--- src/rtl/cam_ctrl_pkg.sv ---
`default_nettype none
// ============================================================================
// Module      : cam_ctrl_pkg
// Description : Shared constants and state encoding for the name-CAM
//               front-end controller (cam_lookup_ctrl / name_packer).
//               MAX_CHARS  - characters per name (CAM data width / 8)
//               LEN_W      - width of the length field sent to the CAM
//               ADDR_W     - width of the CAM address / result index
//               CHAR_W     - bits per character
//               LANE_W     - width of a byte-lane index into the CAM word
// Revision    : 1.0 - initial release
// ============================================================================
package cam_ctrl_pkg;

    localparam int MAX_CHARS = 8;
    localparam int LEN_W     = 4;
    localparam int ADDR_W    = 3;
    localparam int CHAR_W    = 8;
    localparam int DATA_W    = MAX_CHARS * CHAR_W;
    localparam int LANE_W    = $clog2(MAX_CHARS);

    typedef enum logic [1:0] {
        COLLECT = 2'd0,
        LOOKUP  = 2'd1,
        RESULT  = 2'd2
    } state_t;

endpackage : cam_ctrl_pkg
`default_nettype wire

--- src/rtl/cam_lookup_ctrl_name_packer.sv ---
`default_nettype none
// ============================================================================
// Module      : name_packer
// Description : Packs characters into the CAM data word, one byte lane per
//               character (char k in bits [8k+7:8k]), tracks the stored
//               length and a sticky overflow flag for names that run past
//               MAX_CHARS characters.
//   clk      in   system clock
//   rst_n    in   synchronous active-low reset
//   wr_en    in   store char_in at the next free lane (or flag overflow)
//   clr      in   clear word, length and overflow
//   char_in  in   character to store
//   data     out  packed name, unused lanes zero
//   len      out  number of stored characters
//   ovf      out  a character was dropped because the word was full
// Revision    : 1.0 - initial release
// ============================================================================
module name_packer #(
    parameter int MAX_CHARS = 8,
    parameter int LEN_W     = 4
) (
    input  logic                                     clk,
    input  logic                                     rst_n,
    input  logic                                     wr_en,
    input  logic                                     clr,
    input  logic [cam_ctrl_pkg::CHAR_W-1:0]          char_in,
    output logic [MAX_CHARS*cam_ctrl_pkg::CHAR_W-1:0] data,
    output logic [LEN_W-1:0]                         len,
    output logic                                     ovf
);
    import cam_ctrl_pkg::*;

    logic [LEN_W-1:0] r_count;
    logic             r_ovf;
    logic             w_full;
    logic             w_accept;

    assign w_full   = (r_count == LEN_W'(MAX_CHARS));
    assign w_accept = wr_en & ~w_full;

    // Once full, further characters only set the sticky flag; the count
    // stays at MAX_CHARS so the CAM still sees the truncated word.
    always_ff @(posedge clk) begin
        if (!rst_n || clr) begin
            r_count <= '0;
            r_ovf   <= 1'b0;
        end else if (wr_en) begin
            if (w_full) begin
                r_ovf <= 1'b1;
            end else begin
                r_count <= r_count + LEN_W'(1);
            end
        end
    end

    for (genvar i = 0; i < MAX_CHARS; i++) begin : g_lane
        logic [CHAR_W-1:0] r_lane;

        always_ff @(posedge clk) begin
            if (!rst_n || clr) begin
                r_lane <= '0;
            end else if (w_accept && (r_count == LEN_W'(i))) begin
                r_lane <= char_in;
            end
        end

        assign data[i*CHAR_W +: CHAR_W] = r_lane;
    end

    assign len = r_count;
    assign ovf = r_ovf;

endmodule : name_packer
`default_nettype wire

--- src/rtl/cam_lookup_ctrl.sv ---
`default_nettype none
// ============================================================================
// Module      : cam_lookup_ctrl
// Description : Front-end controller for the name CAM. Collects an ASCII
//               name over a valid/ready stream, presents the packed word to
//               the external combinational CAM, samples the hit/address one
//               cycle later and holds the result until the consumer takes it.
//   clk, rst_n                 clock, synchronous active-low reset
//   in_valid/in_ready/in_char/in_last   character stream (in_last = final char)
//   cam_data/cam_len           packed name and length to the CAM
//   cam_addr/cam_valid         CAM encoder output and hit flag
//   res_valid/res_ready        result handshake
//   res_hit/res_addr/res_overflow       lookup result
// Revision    : 1.0 - initial release
// ============================================================================
module cam_lookup_ctrl #(
    parameter int MAX_CHARS = 8,
    parameter int LEN_W     = 4,
    parameter int ADDR_W    = 3
) (
    input  logic                                     clk,
    input  logic                                     rst_n,
    input  logic                                     in_valid,
    output logic                                     in_ready,
    input  logic [cam_ctrl_pkg::CHAR_W-1:0]          in_char,
    input  logic                                     in_last,
    output logic [MAX_CHARS*cam_ctrl_pkg::CHAR_W-1:0] cam_data,
    output logic [LEN_W-1:0]                         cam_len,
    input  logic [ADDR_W-1:0]                        cam_addr,
    input  logic                                     cam_valid,
    output logic                                     res_valid,
    input  logic                                     res_ready,
    output logic                                     res_hit,
    output logic [ADDR_W-1:0]                        res_addr,
    output logic                                     res_overflow
);
    import cam_ctrl_pkg::*;

    state_t              r_state;
    logic                r_res_valid;
    logic                r_res_hit;
    logic [ADDR_W-1:0]   r_res_addr;
    logic                r_res_overflow;

    logic                w_ovf;
    logic                w_pack_wr;
    logic                w_pack_clr;
    logic                w_hit;

    // Held low during reset so no character is taken on the reset edge.
    assign in_ready   = rst_n && (r_state == COLLECT);
    assign w_pack_wr  = in_valid & in_ready;
    assign w_pack_clr = (r_state == RESULT) & res_ready;
    assign w_hit      = cam_valid & ~w_ovf;

    name_packer #(
        .MAX_CHARS (MAX_CHARS),
        .LEN_W     (LEN_W)
    ) u_name_packer (
        .clk     (clk),
        .rst_n   (rst_n),
        .wr_en   (w_pack_wr),
        .clr     (w_pack_clr),
        .char_in (in_char),
        .data    (cam_data),
        .len     (cam_len),
        .ovf     (w_ovf)
    );

    always_ff @(posedge clk) begin
        if (!rst_n) begin
            r_state        <= COLLECT;
            r_res_valid    <= 1'b0;
            r_res_hit      <= 1'b0;
            r_res_addr     <= '0;
            r_res_overflow <= 1'b0;
        end else begin
            case (r_state)
                COLLECT: begin
                    if (w_pack_wr && in_last) begin
                        r_state <= LOOKUP;
                    end
                end
                LOOKUP: begin
                    // The packed word has been stable for a full cycle, so the
                    // CAM's combinational answer is sampled here.
                    r_res_hit      <= w_hit;
                    r_res_addr     <= w_hit ? cam_addr : '0;
                    r_res_overflow <= w_ovf;
                    r_res_valid    <= 1'b1;
                    r_state        <= RESULT;
                end
                RESULT: begin
                    if (res_ready) begin
                        r_res_valid <= 1'b0;
                        r_state     <= COLLECT;
                    end
                end
                default: begin
                    r_state <= COLLECT;
                end
            endcase
        end
    end

    assign res_valid    = r_res_valid;
    assign res_hit      = r_res_hit;
    assign res_addr     = r_res_addr;
    assign res_overflow = r_res_overflow;

endmodule : cam_lookup_ctrl
`default_nettype wire

--- config.mk ---
export PLATFORM = asap7
export DESIGN_NAME = cam_lookup_ctrl
export DESIGN_NICKNAME = d
export VERILOG_FILES = /design/src/rtl/cam_ctrl_pkg.sv /design/src/rtl/cam_lookup_ctrl_name_packer.sv /design/src/rtl/cam_lookup_ctrl.sv
export SDC_FILE = /design/constraint.sdc
export NUM_CORES = 1
export LEC_CHECK = 0
export ABC_AREA = 1
export BUFFER_PORTS_ARGS = -buffer_cell BUFx2_ASAP7_75t_R
export CAP_MARGIN = 0
export CORE_MARGIN = 2.5
export CORE_UTILIZATION = 56
export CORNER = BC
export DETAILED_ROUTE_END_ITERATION = 8
export PLACE_DENSITY = 0.82
export SLEW_MARGIN = 20
export SYNTH_ARGS = -nofsm -noshare
export SYNTH_HDL_FRONTEND = slang
export SYNTH_SLANG_ARGS = --single-unit
--- constraint.sdc ---
# times in ps, capacitances in fF
create_clock -name clk -period 250 [get_ports clk]
set_input_delay 50 -clock clk [delete_from_list [all_inputs] [get_ports clk]]
set_output_delay 50 -clock clk [all_outputs]
set_load 1 [all_outputs]
==> results of run 1 <==
-- cell type report --
class | count | area, µm²
Inverter | 93 | 4.20
Clock buffer | 15 | 1.46
Multi-Input combinational cell | 266 | 30.3
Tap cell | 74 | 2.16
Fill cell | 556 | 34.3
Timing Repair Buffer | 101 | 7.68
Sequential cell | 77 | 22.5
-- per-layer routing --
layer	share of wire	global-route usage
M2	0.35	0.126
M3	0.47	0.129
M4	0.11	0.0326
M5	0.064	0.0277
M6	0	0
M7	0	0
-- kinds of logic (layout without fill, tap and decap cells) --
| kind of cell | count (synthesis) | count (layout) |
|---|---|---|
| buf+inv | 124 | 209 |
| xor+xnor | 1 | 1 |
| flops | 77 | 77 |
| simple gates | 138 | 138 |
| compound gates | 127 | 127 |
-- sequential cells by signal (all words and copies together), names as in the netlist --
signal                       flops
u_name_packer.g_lane.r_lane     64
u_name_packer.len                4
res_addr                         3
r_state                          2
res_hit                          1
res_overflow                     1
res_valid                        1
u_name_packer.ovf                1
-- power groups by stage --
stage	Combinational, mW	Sequential, mW	Clock, mW
after floorplan	0.105	0.503	0
after global placement	0.126	0.504	0
after detailed placement	0.127	0.504	0
after CTS	0.127	0.485	0.283
after global routing	0.132	0.486	0.296
final	0.126	0.485	0.282
-- critical path, cell delays in order, from the launching register on --
cell and delay (ps):
DFFHQNx1 51, NAND2x1 18, NOR2x2 15, NAND2x2 30, NOR2x2 47, NAND3x1 25
AOI21x1 9
-- how the worst max path moves through the flow --
stage / from / to / slack [ps] / cells past startpoint
3_5_place_dp: rst_n / u_name_packer.g_lane[5].r_lane[6]$_SDFFE_PP0P_ / 27 / 7
2_1_floorplan: u_name_packer.len[3]$_SDFFE_PP0P_ / u_name_packer.g_lane[6].r_lane[0]$_SDFFE_PP0P_ / 62 / 7
4_1_cts: r_state[0]$_SDFFE_PN0P_ / u_name_packer.g_lane[5].r_lane[6]$_SDFFE_PP0P_ / 46 / 6
6_report: r_state[0]$_SDFFE_PN0P_ / u_name_packer.g_lane[5].r_lane[6]$_SDFFE_PP0P_ / 44 / 6
3_3_place_gp: rst_n / u_name_packer.g_lane[5].r_lane[1]$_SDFFE_PP0P_ / 31 / 7
5_1_grt: r_state[0]$_SDFFE_PN0P_ / u_name_packer.g_lane[5].r_lane[0]$_SDFFE_PP0P_ / 34 / 6
-- through the flow --
stage                     power (mW)   util  area (µm²)  hold WS (ps)
after detailed placement       0.631  0.651        66.8          43.5
after global placement         0.630  0.651        66.8          43.0
final                          0.894  0.666        68.2          12.4
after floorplan                0.608      -        60.0          38.9
after global routing           0.914  0.666        68.2          7.84
after CTS                      0.896  0.666        68.2          10.6
-- layout by cell type, fill, tap and decap left out, types with 4 or more instances in the layout --
cell and instances:
BUFx2 103, INVx1 87, DFFHQNx1 77, AOI21x1 52, OAI21x1 50, NAND3x1 34, NAND2x1 26, NOR2x1 26
AO21x1 21, NOR2x2 20, OR3x1 16, AND2x2 8, BUFx3 7, INVx2 4
==> key figures, run 1 <==
GRT
  – Vias in the first global route: around 3900
  – Gr usage total: 0.0645
  – Pin count of the biggest net entering global routing: 23
  – First-pass GRT wire length: 1.94 mm
  – GRT overflow: 0

Clock tree
  – Cts repair resizes: 0
  – Post-CTS Setup Repair Bufs: 0
  – TritonCTS clock tree: built
  – Cts bufs inserted: 9
  – Clk root buf: BUFx2
  – Sink Count: between 70 and 80
  – H-Tree Depth: 3
  – Clk Latency, worst-skew pair: about 47 ps
  – Maximum clock insertion buffer count: 2
  – CTS Hold Bufs: 0
  – Worst-path clk slew: about 27 ps

Floorplan
  – Num ports: 92
  – Die Y: roughly 15 µm
  – Area of the core: between 100 and 150 µm²
  – Rows: 37
  – Die W: roughly 15 µm
  – Die area: roughly 240 µm²
  – Starting Density: 0.585

Synthesis
  – Cell variety after synth: 27
  – Primary FF master, synth: DFFHQNx1
  – Ys async rst share: 0
  – Yosys reg bits: 77
  – Main combinational cell family by area after synthesis: simple AND/OR/NAND/NOR gates
  – Adder-cell area share of the yosys netlist: 0
  – Compound-Gate Fraction of Synth Area: 0.237
  – Area share of the largest cell type after synthesis: 0.374
  – Post-synthesis xor/xnor area fraction: 0.00267
  – Synth Net Count: about 480
  – Synth cell count leaders: INVx1, DFFHQNx1, AOI21x1, OAI21x1, NAND3x1
  – Synthesized cell area: between 60 and 70 µm²
  – Leading area contributor after synthesis: DFFHQNx1
  – Simple-Gate Fraction of Synth Area: 0.265
  – Synth top area cells: DFFHQNx1, AOI21x1, OAI21x1
  – Sequential area share after synthesis: 0.374
  – Syn Inst Count: ~470
  – Syn avg cell area: ~0.13 µm²
  – Cell with the most instances after synthesis: INVx1
  – Ys Warns: 1

Timing
  – Setup Viol. Count Final: 0
  – Period utilization: 0.824
  – Setup TNS: 0 ps
  – Slew Limit Fails: 0
  – Minimum clock period: between 200 and 250 ps
  – Hold Vio Cnt, Final: 0
  – Slew headroom: 0.728
  – Max frequency: between 4000 and 5000 MHz
  – RSZ-0062 raised after global routing: no
  – Worst Tran Pin Value: between 80 and 90 ps
  – Setup ws final: 43.9 ps
  – Skew final: 4.25 ps

Worst setup path
  – Worst Path Required: approximately 300 ps
  – Critical R2R Launch: r_state[0]$_SDFFE_PN0P_
  – R2R cell count: 6
  – Crit-path max FO: 16
  – Critical Path AT: ~250 ps
  – FF-to-FF setup slack: approximately 44 ps
  – Nature of the critical path endpoint: flip-flop
  – Type of origin of the critical path: flip-flop
  – Worst flop-to-flop path endpoint: u_name_packer.g_lane[5].r_lane[6]$_SDFFE_PP0P_
  – WS Path Type: flip-flop to flip-flop

Place
  – Final GP Congestion: roughly 0.53
  – DP HPWL: ~970 µm
  – Port Buffers: roughly 90
  – Dpl cells: 611
  – Place WS: 26.5 ps

Route
  – Drt pass-1 iters: 3
  – DR WL M3: approximately 600 µm
  – DR WL M4: around 140 µm
  – Iter 0 DRT Violations: 65
  – Antenna-violating nets left: 0
  – M2 WL: 434 µm
  – Vias: 4012
  – Final WL: between 1 and 1.5 mm
  – # DRC: 0
  – Avg WL per Cell: ~2.0 µm
  – Vias per inst: about 6.4

Power and ir drop
  – Clk pwr share: 0.316
  – Power density cells: between 10000 and 15000 nW/µm²
  – Comb pwr share: 0.141
  – Peak supply drop: about 4200 µV
  – Sequential share of power: 0.543
  – Sw frac: 0.280
  – Static Leakage: between 40 and 50 nW
  – Int Power: 643 µW
  – P_sw: around 250 µW

Cells and area
  – Share of cells above drive strength 1: 0.284
  – Final net count: approximately 570
  – Final Non-Filler Cells: approximately 630
  – Ant diodes: 0
  – Area Overhead vs Synth: 13.7%

Status
  – Status: complete, no violations

Min path
  – Hold Path End: r_state[0]$_SDFFE_PN0P_
  – Hold Path Class: input pin to flip-flop
  – Hold Path Depth: 2
  – Hold path start: in_last

Flow run
  – Max cap viols: 0
(Power assumes the default switching activity.)
==> run 2, diff against run 1 <==
ABC_AREA = 0   (was 1)
CORE_UTILIZATION = 49   (was 56)
PLACE_DENSITY = 0.78   (was 0.82)
clock period = 170 ps   (was 250 ps; I/O delays follow)
==> run 2 against run 1 <==
Effect of this change:
- the run now ends with negative setup slack unresolved
- final cell count fell by 6.4%
- first-iteration DRC count up 42%
- count of clock-buffer cells in the layout fell by 1
- power rose by 47%
- largest power group unchanged
- clock skew increased by 1.5 ps
- clock power up 65%
- sequential cell count unchanged
- hold slack got worse by 3.7 ps
- synthesized cell count is 21% lower
- critical path type unchanged
==> key figures, run 2 <==
Power and ir drop
  – Comb pwr share: 0.113
  – Static Leakage: 45.8 nW
  – Int Power: approximately 1000 µW
  – Peak supply drop: ~5600 µV
  – P_sw: between 300 and 400 µW
  – Total power: ~1.3 mW
  – Clk pwr share: 0.354
  – Sequential share of power: 0.534
  – Power density cells: between 20000 and 25000 nW/µm²
  – Sw frac: 0.244

Floorplan
  – Die W: about 15 µm
  – Rows: 35
  – Die Y: around 15 µm
  – Starting Density: 0.515
  – Die area: between 200 and 250 µm²
  – Area of the core: 92.4 µm²
  – Num ports: between 90 and 100

Timing
  – Setup TNS: -297 ps
  – Max frequency: between 5000 and 6000 MHz
  – Slew headroom: 0.868
  – Hold Vio Cnt, Final: 0
  – Minimum clock period: ~180 ps
  – RSZ-0062 raised after global routing: yes
  – Setup Viol. Count Final: 55
  – Setup ws final: -13.3 ps
  – Period utilization: 1.08
  – Slew Limit Fails: 0
  – Skew final: 5.76 ps
  – Worst Tran Pin Value: around 42 ps

Synthesis
  – Cell variety after synth: 24
  – Compound-Gate Fraction of Synth Area: 0.195
  – Synth top area cells: DFFHQNx1, OA211x2, INVx1
  – Syn avg cell area: 0.128 µm²
  – Synth Net Count: roughly 390
  – Adder-cell area share of the yosys netlist: 0
  – Post-synthesis xor/xnor area fraction: 0.00337
  – Synthesized cell area: ~48 µm²
  – Area share of the largest cell type after synthesis: 0.472
  – Sequential area share after synthesis: 0.472
  – Simple-Gate Fraction of Synth Area: 0.214
  – Main combinational cell family by area after synthesis: simple AND/OR/NAND/NOR gates
  – Ys Warns: 1
  – Synth cell count leaders: INVx1, DFFHQNx1, OA211x2, NAND2x1, OA21x2
  – Primary FF master, synth: DFFHQNx1
  – Cell with the most instances after synthesis: INVx1
  – Ys async rst share: 0
  – Syn Inst Count: 371
  – Yosys reg bits: between 70 and 80
  – Leading area contributor after synthesis: DFFHQNx1

Place
  – Port Buffers: 91
  – DP HPWL: about 850 µm
  – Dpl cells: roughly 540
  – Final GP Congestion: roughly 0.55

Worst setup path
  – Type of origin of the critical path: flip-flop
  – Critical R2R Launch: r_state[0]$_SDFFE_PN0P_
  – FF-to-FF setup slack: -13 ps
  – Critical Path AT: 232 ps
  – Worst Path Required: roughly 220 ps
  – Crit-path max FO: 6
  – WS Path Type: flip-flop to flip-flop
  – Worst flop-to-flop path endpoint: u_name_packer.g_lane[0].r_lane[5]$_SDFFE_PP0P_
  – R2R cell count: 8
  – Nature of the critical path endpoint: flip-flop

GRT
  – Gr usage total: 0.0630
  – Vias in the first global route: between 3000 and 4000
  – GRT overflow: 0
  – First-pass GRT wire length: roughly 1.8 mm
  – Pin count of the biggest net entering global routing: 25

Clock tree
  – Clk Latency, worst-skew pair: between 40 and 50 ps
  – H-Tree Depth: 3
  – Worst-path clk slew: 29 ps
  – Maximum clock insertion buffer count: 2
  – TritonCTS clock tree: built
  – Sink Count: 77
  – Cts bufs inserted: 9
  – Clk root buf: BUFx2

Flow run
  – Max cap viols: 0

Route
  – Avg WL per Cell: between 2 and 2.5 µm
  – Antenna-violating nets left: 0
  – Final WL: roughly 1.3 mm
  – Iter 0 DRT Violations: between 90 and 100
  – # DRC: 0
  – Drt pass-1 iters: 4
  – Vias: between 3000 and 4000
  – Vias per inst: between 6 and 7

Status
  – Failing checks: negative setup slack
  – Status: finished with violations

Cells and area
  – Final Non-Filler Cells: slightly below 600
  – Fillcell total: 498
  – Commonest cells after routing, fill and taps aside: BUFx2, INVx1, DFFHQNx1
  – Reg area: around 22 µm²
  – Most common cell after layout, fill and taps aside: BUFx2
  – Final net count: between 500 and 600
  – Multi-input gate area: approximately 21 µm²
  – Final core utilization: 0.692
  – Ant diodes: 0
  – Share of cells above drive strength 1: 0.564
  – Area Overhead vs Synth: 34.3%
  – Max reg flops: 64
  – Largest Register: u_name_packer.g_lane.r_lane

Min path
  – Hold Path Depth: 3
  – Hold Path Class: input pin to flip-flop
  – Hold path start: cam_addr[2]
  – Hold Path End: res_addr[2]$_SDFFE_PN0P_
run 2: worst max path at each step:
stage | slack (ps) | start | endpoint | cells after the start
after CTS | -9 | r_state[1]$_SDFFE_PN0P_ | in_ready | 4
after global routing | -18 | r_state[0]$_SDFFE_PN0P_ | u_name_packer.g_lane[0].r_lane[5]$_SDFFE_PP0P_ | 8
after global placement | -15 | rst_n | u_name_packer.g_lane[6].r_lane[3]$_SDFFE_PP0P_ | 6
after detailed placement | -18 | rst_n | u_name_packer.g_lane[7].r_lane[5]$_SDFFE_PP0P_ | 7
after floorplan | -15 | r_state[1]$_SDFFE_PN0P_ | u_name_packer.g_lane[3].r_lane[5]$_SDFFE_PP0P_ | 6
final | -13 | r_state[0]$_SDFFE_PN0P_ | u_name_packer.g_lane[0].r_lane[5]$_SDFFE_PP0P_ | 8
run 2: worst max-delay path, cell delays in order (launching register included):
cell and delay (ps):
DFFHQNx1 43, BUFx3 18, BUFx4f 14, INVx2 6
OR3x1 24, AND2x4 23, BUFx6f 15, BUFx6f 13
OA211x2 27
run 2: kinds of logic after synthesis:
| logic type | Yosys count |
|---|---|
| DFF | 77 |
| xor gates and xnor gates | 1 |
| and+or+nand+nor | 107 |
| buffers and inverters | 101 |
| AOI/OAI and AO/OA | 85 |
run 2: cell type report:
| class | count | area share |
|---|---|---|
| sequential | 77 | 0.352 |
| multi-input combinational | 196 | 0.326 |
| timing repair buffer | 147 | 0.207 |
| inverter | 80 | 0.0564 |
| tap | 70 | 0.0319 |
| clock buffer | 14 | 0.0249 |
| clock inverter | 2 | 0.00228 |
run 2: through the flow:
| step | area [µm²] | setup WS [ps] | hold slack [ps] |
|---|---|---|---|
| finish | 63.9 | -13.3 | 8.68 |
| global route | 63.9 | -17.7 | 5.41 |
| CTS | 60.8 | -9.20 | 8.82 |
| detailed placement | 57.3 | -18.0 | 44.3 |
| global placement | 57.3 | -14.5 | 44.5 |
| floorplan | 48.2 | -15.3 | 37.0 |
run 2: power by group through the flow:
stage | registers, mW | logic (mW) | clock network [mW]
6_report | 0.703 | 0.148 | 0.466
4_1_cts | 0.703 | 0.127 | 0.462
2_1_floorplan | 0.731 | 0.0670 | 0
5_1_grt | 0.704 | 0.155 | 0.483
3_5_place_dp | 0.730 | 0.114 | 0
3_3_place_gp | 0.730 | 0.113 | 0
run 2: metal layers:
metal / track usage / share of wire / wire, µm / up-vias
M1: - / - / - / 1493
M2: 0.122 / 0.34 / 438 / 1986
M3: 0.121 / 0.46 / 594 / 276
M4: 0.0446 / 0.15 / 188 / 66
M5: 0.0214 / 0.047 / 61 / 2
M6: 0 / 0 / 0 / 2
M7: 0 / 0.0023 / 3 / -
run 2: repair_timing:
| item | 4_1_cts | 5_1_grt |
|---|---|---|
| setup buffers | 7 | 11 |
| cloned | 2 | 11 |
| setup endpoints to repair | 32 | 65 |
| hold endpoints to repair | 1 | 0 |
| hold buffers | 1 | 0 |
| gates resized for setup | 23 | 32 |
| pin swaps | 3 | 8 |
==> run 3, diff against run 2 <==
ABC_AREA = 1   (was 0)
CORE_UTILIZATION = 51   (was 49)
PLACE_DENSITY = 0.79   (was 0.78)
==> run 3 against run 2 <==
Effect of this change:
- the run still ends with negative setup slack unresolved
- die area increased by 14%
- wire length increased by 6.2%
- register-to-register slack improved by 9 ps
- clock power increased by 16%
- count of clock-buffer cells in the layout increased by 1
- final cell count increased by 16%
- sequential power increased by 2%
- critical path type is now flip-flop to output pin
- critical endpoint is now in_ready
==> key figures, run 3 (synthesis results as in run 1) <==
Status
  – Status: finished with violations
  – Failing checks: negative setup slack

Route
  – Antenna-violating nets left: 0
  – Final WL: approximately 1.4 mm
  – Vias per inst: ~6.4
  – Iter 0 DRT Violations: 80
  – Avg WL per Cell: 2.00 µm
  – Drt pass-1 iters: 3
  – # DRC: 0
  – Vias: between 4000 and 5000

Place
  – Port Buffers: between 90 and 100
  – DP HPWL: roughly 1.0 mm
  – Final GP Congestion: ~0.55
  – Cell Area, Placed: a little over 70 µm²

GRT
  – First-pass GRT wire length: 2.03 mm
  – Pin count of the biggest net entering global routing: 19
  – Vias in the first global route: 4052
  – Gr usage total: 0.0633
  – GRT overflow: 0

Cells and area
  – Fillcell total: about 530
  – Max reg flops: 64
  – Multi-input gate area: roughly 34 µm²
  – Largest Register: u_name_packer.g_lane.r_lane
  – Most common cell after layout, fill and taps aside: BUFx2
  – Final net count: between 600 and 700
  – Ant diodes: 0
  – Commonest cells after routing, fill and taps aside: BUFx2, INVx1, DFFHQNx1
  – Area Overhead vs Synth: 31.2%
  – Reg area: 22.5 µm²
  – Share of cells above drive strength 1: 0.402
  – Final instance area: a little under 80 µm²

Min path
  – Hold Path Class: input pin to flip-flop

Power and ir drop
  – Total power: 1.51 mW
  – P_sw: between 400 and 500 µW
  – Sequential share of power: 0.474
  – Sw frac: 0.271
  – Int Power: 1.10 mW
  – Clk pwr share: 0.360
  – Static Leakage: 54.1 nW
  – Peak supply drop: 7640 µV
  – Power density cells: around 19000 nW/µm²
  – Comb pwr share: 0.166

Worst setup path
  – Critical Path AT: roughly 140 ps
  – Type of origin of the critical path: flip-flop
  – Worst Path Required: about 140 ps
  – WS Path Type: flip-flop to output pin
  – Nature of the critical path endpoint: output pin
  – Crit-path max FO: 2

Timing
  – Setup ws final: -6.18 ps
  – Hold_ws: around 8 ps
  – Period utilization: 1.04
  – Max frequency: approximately 5700 MHz
  – Slew Limit Fails: 0
  – Slew headroom: 0.809
  – RSZ-0062 raised after global routing: yes
  – Worst Tran Pin Value: about 61 ps
  – Hold Vio Cnt, Final: 0
  – Skew final: 2.90 ps
  – Setup Viol. Count Final: 28
  – Minimum clock period: 176 ps

Clock tree
  – Clk root buf: BUFx4
  – Maximum clock insertion buffer count: 2
  – Clk Latency, worst-skew pair: 48 ps
  – Worst-path clk slew: roughly 18 ps
  – Cts bufs inserted: 9
  – TritonCTS clock tree: built
  – H-Tree Depth: 3
  – Sink Count: a little under 80

Floorplan
  – Rows: 39
  – Starting Density: 0.528
  – Area of the core: between 100 and 150 µm²
  – Num ports: 92
  – Die Y: 15.8 µm
  – Die W: roughly 16 µm
  – Die area: 251 µm²

Flow run
  – Max cap viols: 0
==> run 3: cell types whose count changed in the layout (fill, tap and decap cells not counted), moves of 9 or more <==
cell,before,now
AOI21x1,0,52
OR3x1,3,16
OAI21x1,0,50
NAND3x2,1,26
OA21x2,24,1
BUFx4,0,9
OA211x2,50,1
AO21x1,10,20
AND2x2,16,6
NOR2x2,5,21
INVx1,74,83
==> run 3: what timing repair did <==
action                                 CTS  global route
resized for setup                       10            49
pin swaps                                2             3
setup endpoints to repair               12            68
hold buffers                             1             0
endpoints found under the hold margin    1             0
setup buffers                            7             7
cloned                                   0             3
==> run 3: per-layer routing <==
layer / up-vias / wire (µm) / global-route usage
M7: - / 0 / 0
M1: 1706 / - / -
M2: 2319 / 473 / 0.131
M4: 65 / 180 / 0.0368
M5: 0 / 65 / 0.0209
M3: 243 / 646 / 0.121
M6: 0 / 0 / 0
==> run 3: power by group through the flow <==
stage | clock (mW) | combinational (mW) | sequential (mW)
floorplan | 0 | 0.157 | 0.739
global placement | 0 | 0.211 | 0.741
detailed placement | 0 | 0.213 | 0.741
CTS | 0.543 | 0.225 | 0.714
global route | 0.565 | 0.262 | 0.714
finish | 0.542 | 0.251 | 0.714
==> run 3: worst paths after layout <==
kind | from | end | slack, ps | depth (start not counted)
setup / recovery | r_state[1]$_SDFFE_PN0P_ | in_ready | -6 | 4
hold / removal | in_last | r_state[0]$_SDFFE_PN0P_ | 8 | 3
setup reg to reg | r_state[1]$_SDFFE_PN0P_ | u_name_packer.len[2]$_SDFFE_PP0P_ | -5 | 8
hold reg to reg | u_name_packer.ovf$_SDFFE_PP0P_ | u_name_packer.ovf$_SDFFE_PP0P_ | 41 | 1
==> run 3: area by class of cell <==
cell class              instances  share of cell area
well taps                      78              0.0289
repair buffers                152               0.173
clock inverters                 1            0.000926
flip-flops and latches         77               0.285
clock buffers                  15              0.0255
inverters                      93              0.0546
multi-input cells             266               0.431
==> run 3: critical path: stages, from the launching register on <==
cell      delay, ps
DFFHQNx1         41
NAND2x1          17
NOR2x2           11
BUFx6f           14
BUFx6f           11
==> run 3: per-stage QoR <==
| stage | cells | utilization | setup TNS (ps) | setup slack, ps |
|---|---|---|---|---|
| 6_report | 682 | 0.693 | -59.6 | -6.18 |
| 5_1_grt | 682 | 0.693 | -388 | -12.9 |
| 4_1_cts | 672 | 0.648 | -8.86 | -8.86 |
| 3_5_place_dp | 648 | 0.621 | 0 | 1.49 |
| 3_3_place_gp | 648 | 0.621 | 0 | 1.90 |
| 2_1_floorplan | 467 | - | -341 | -17.3 |
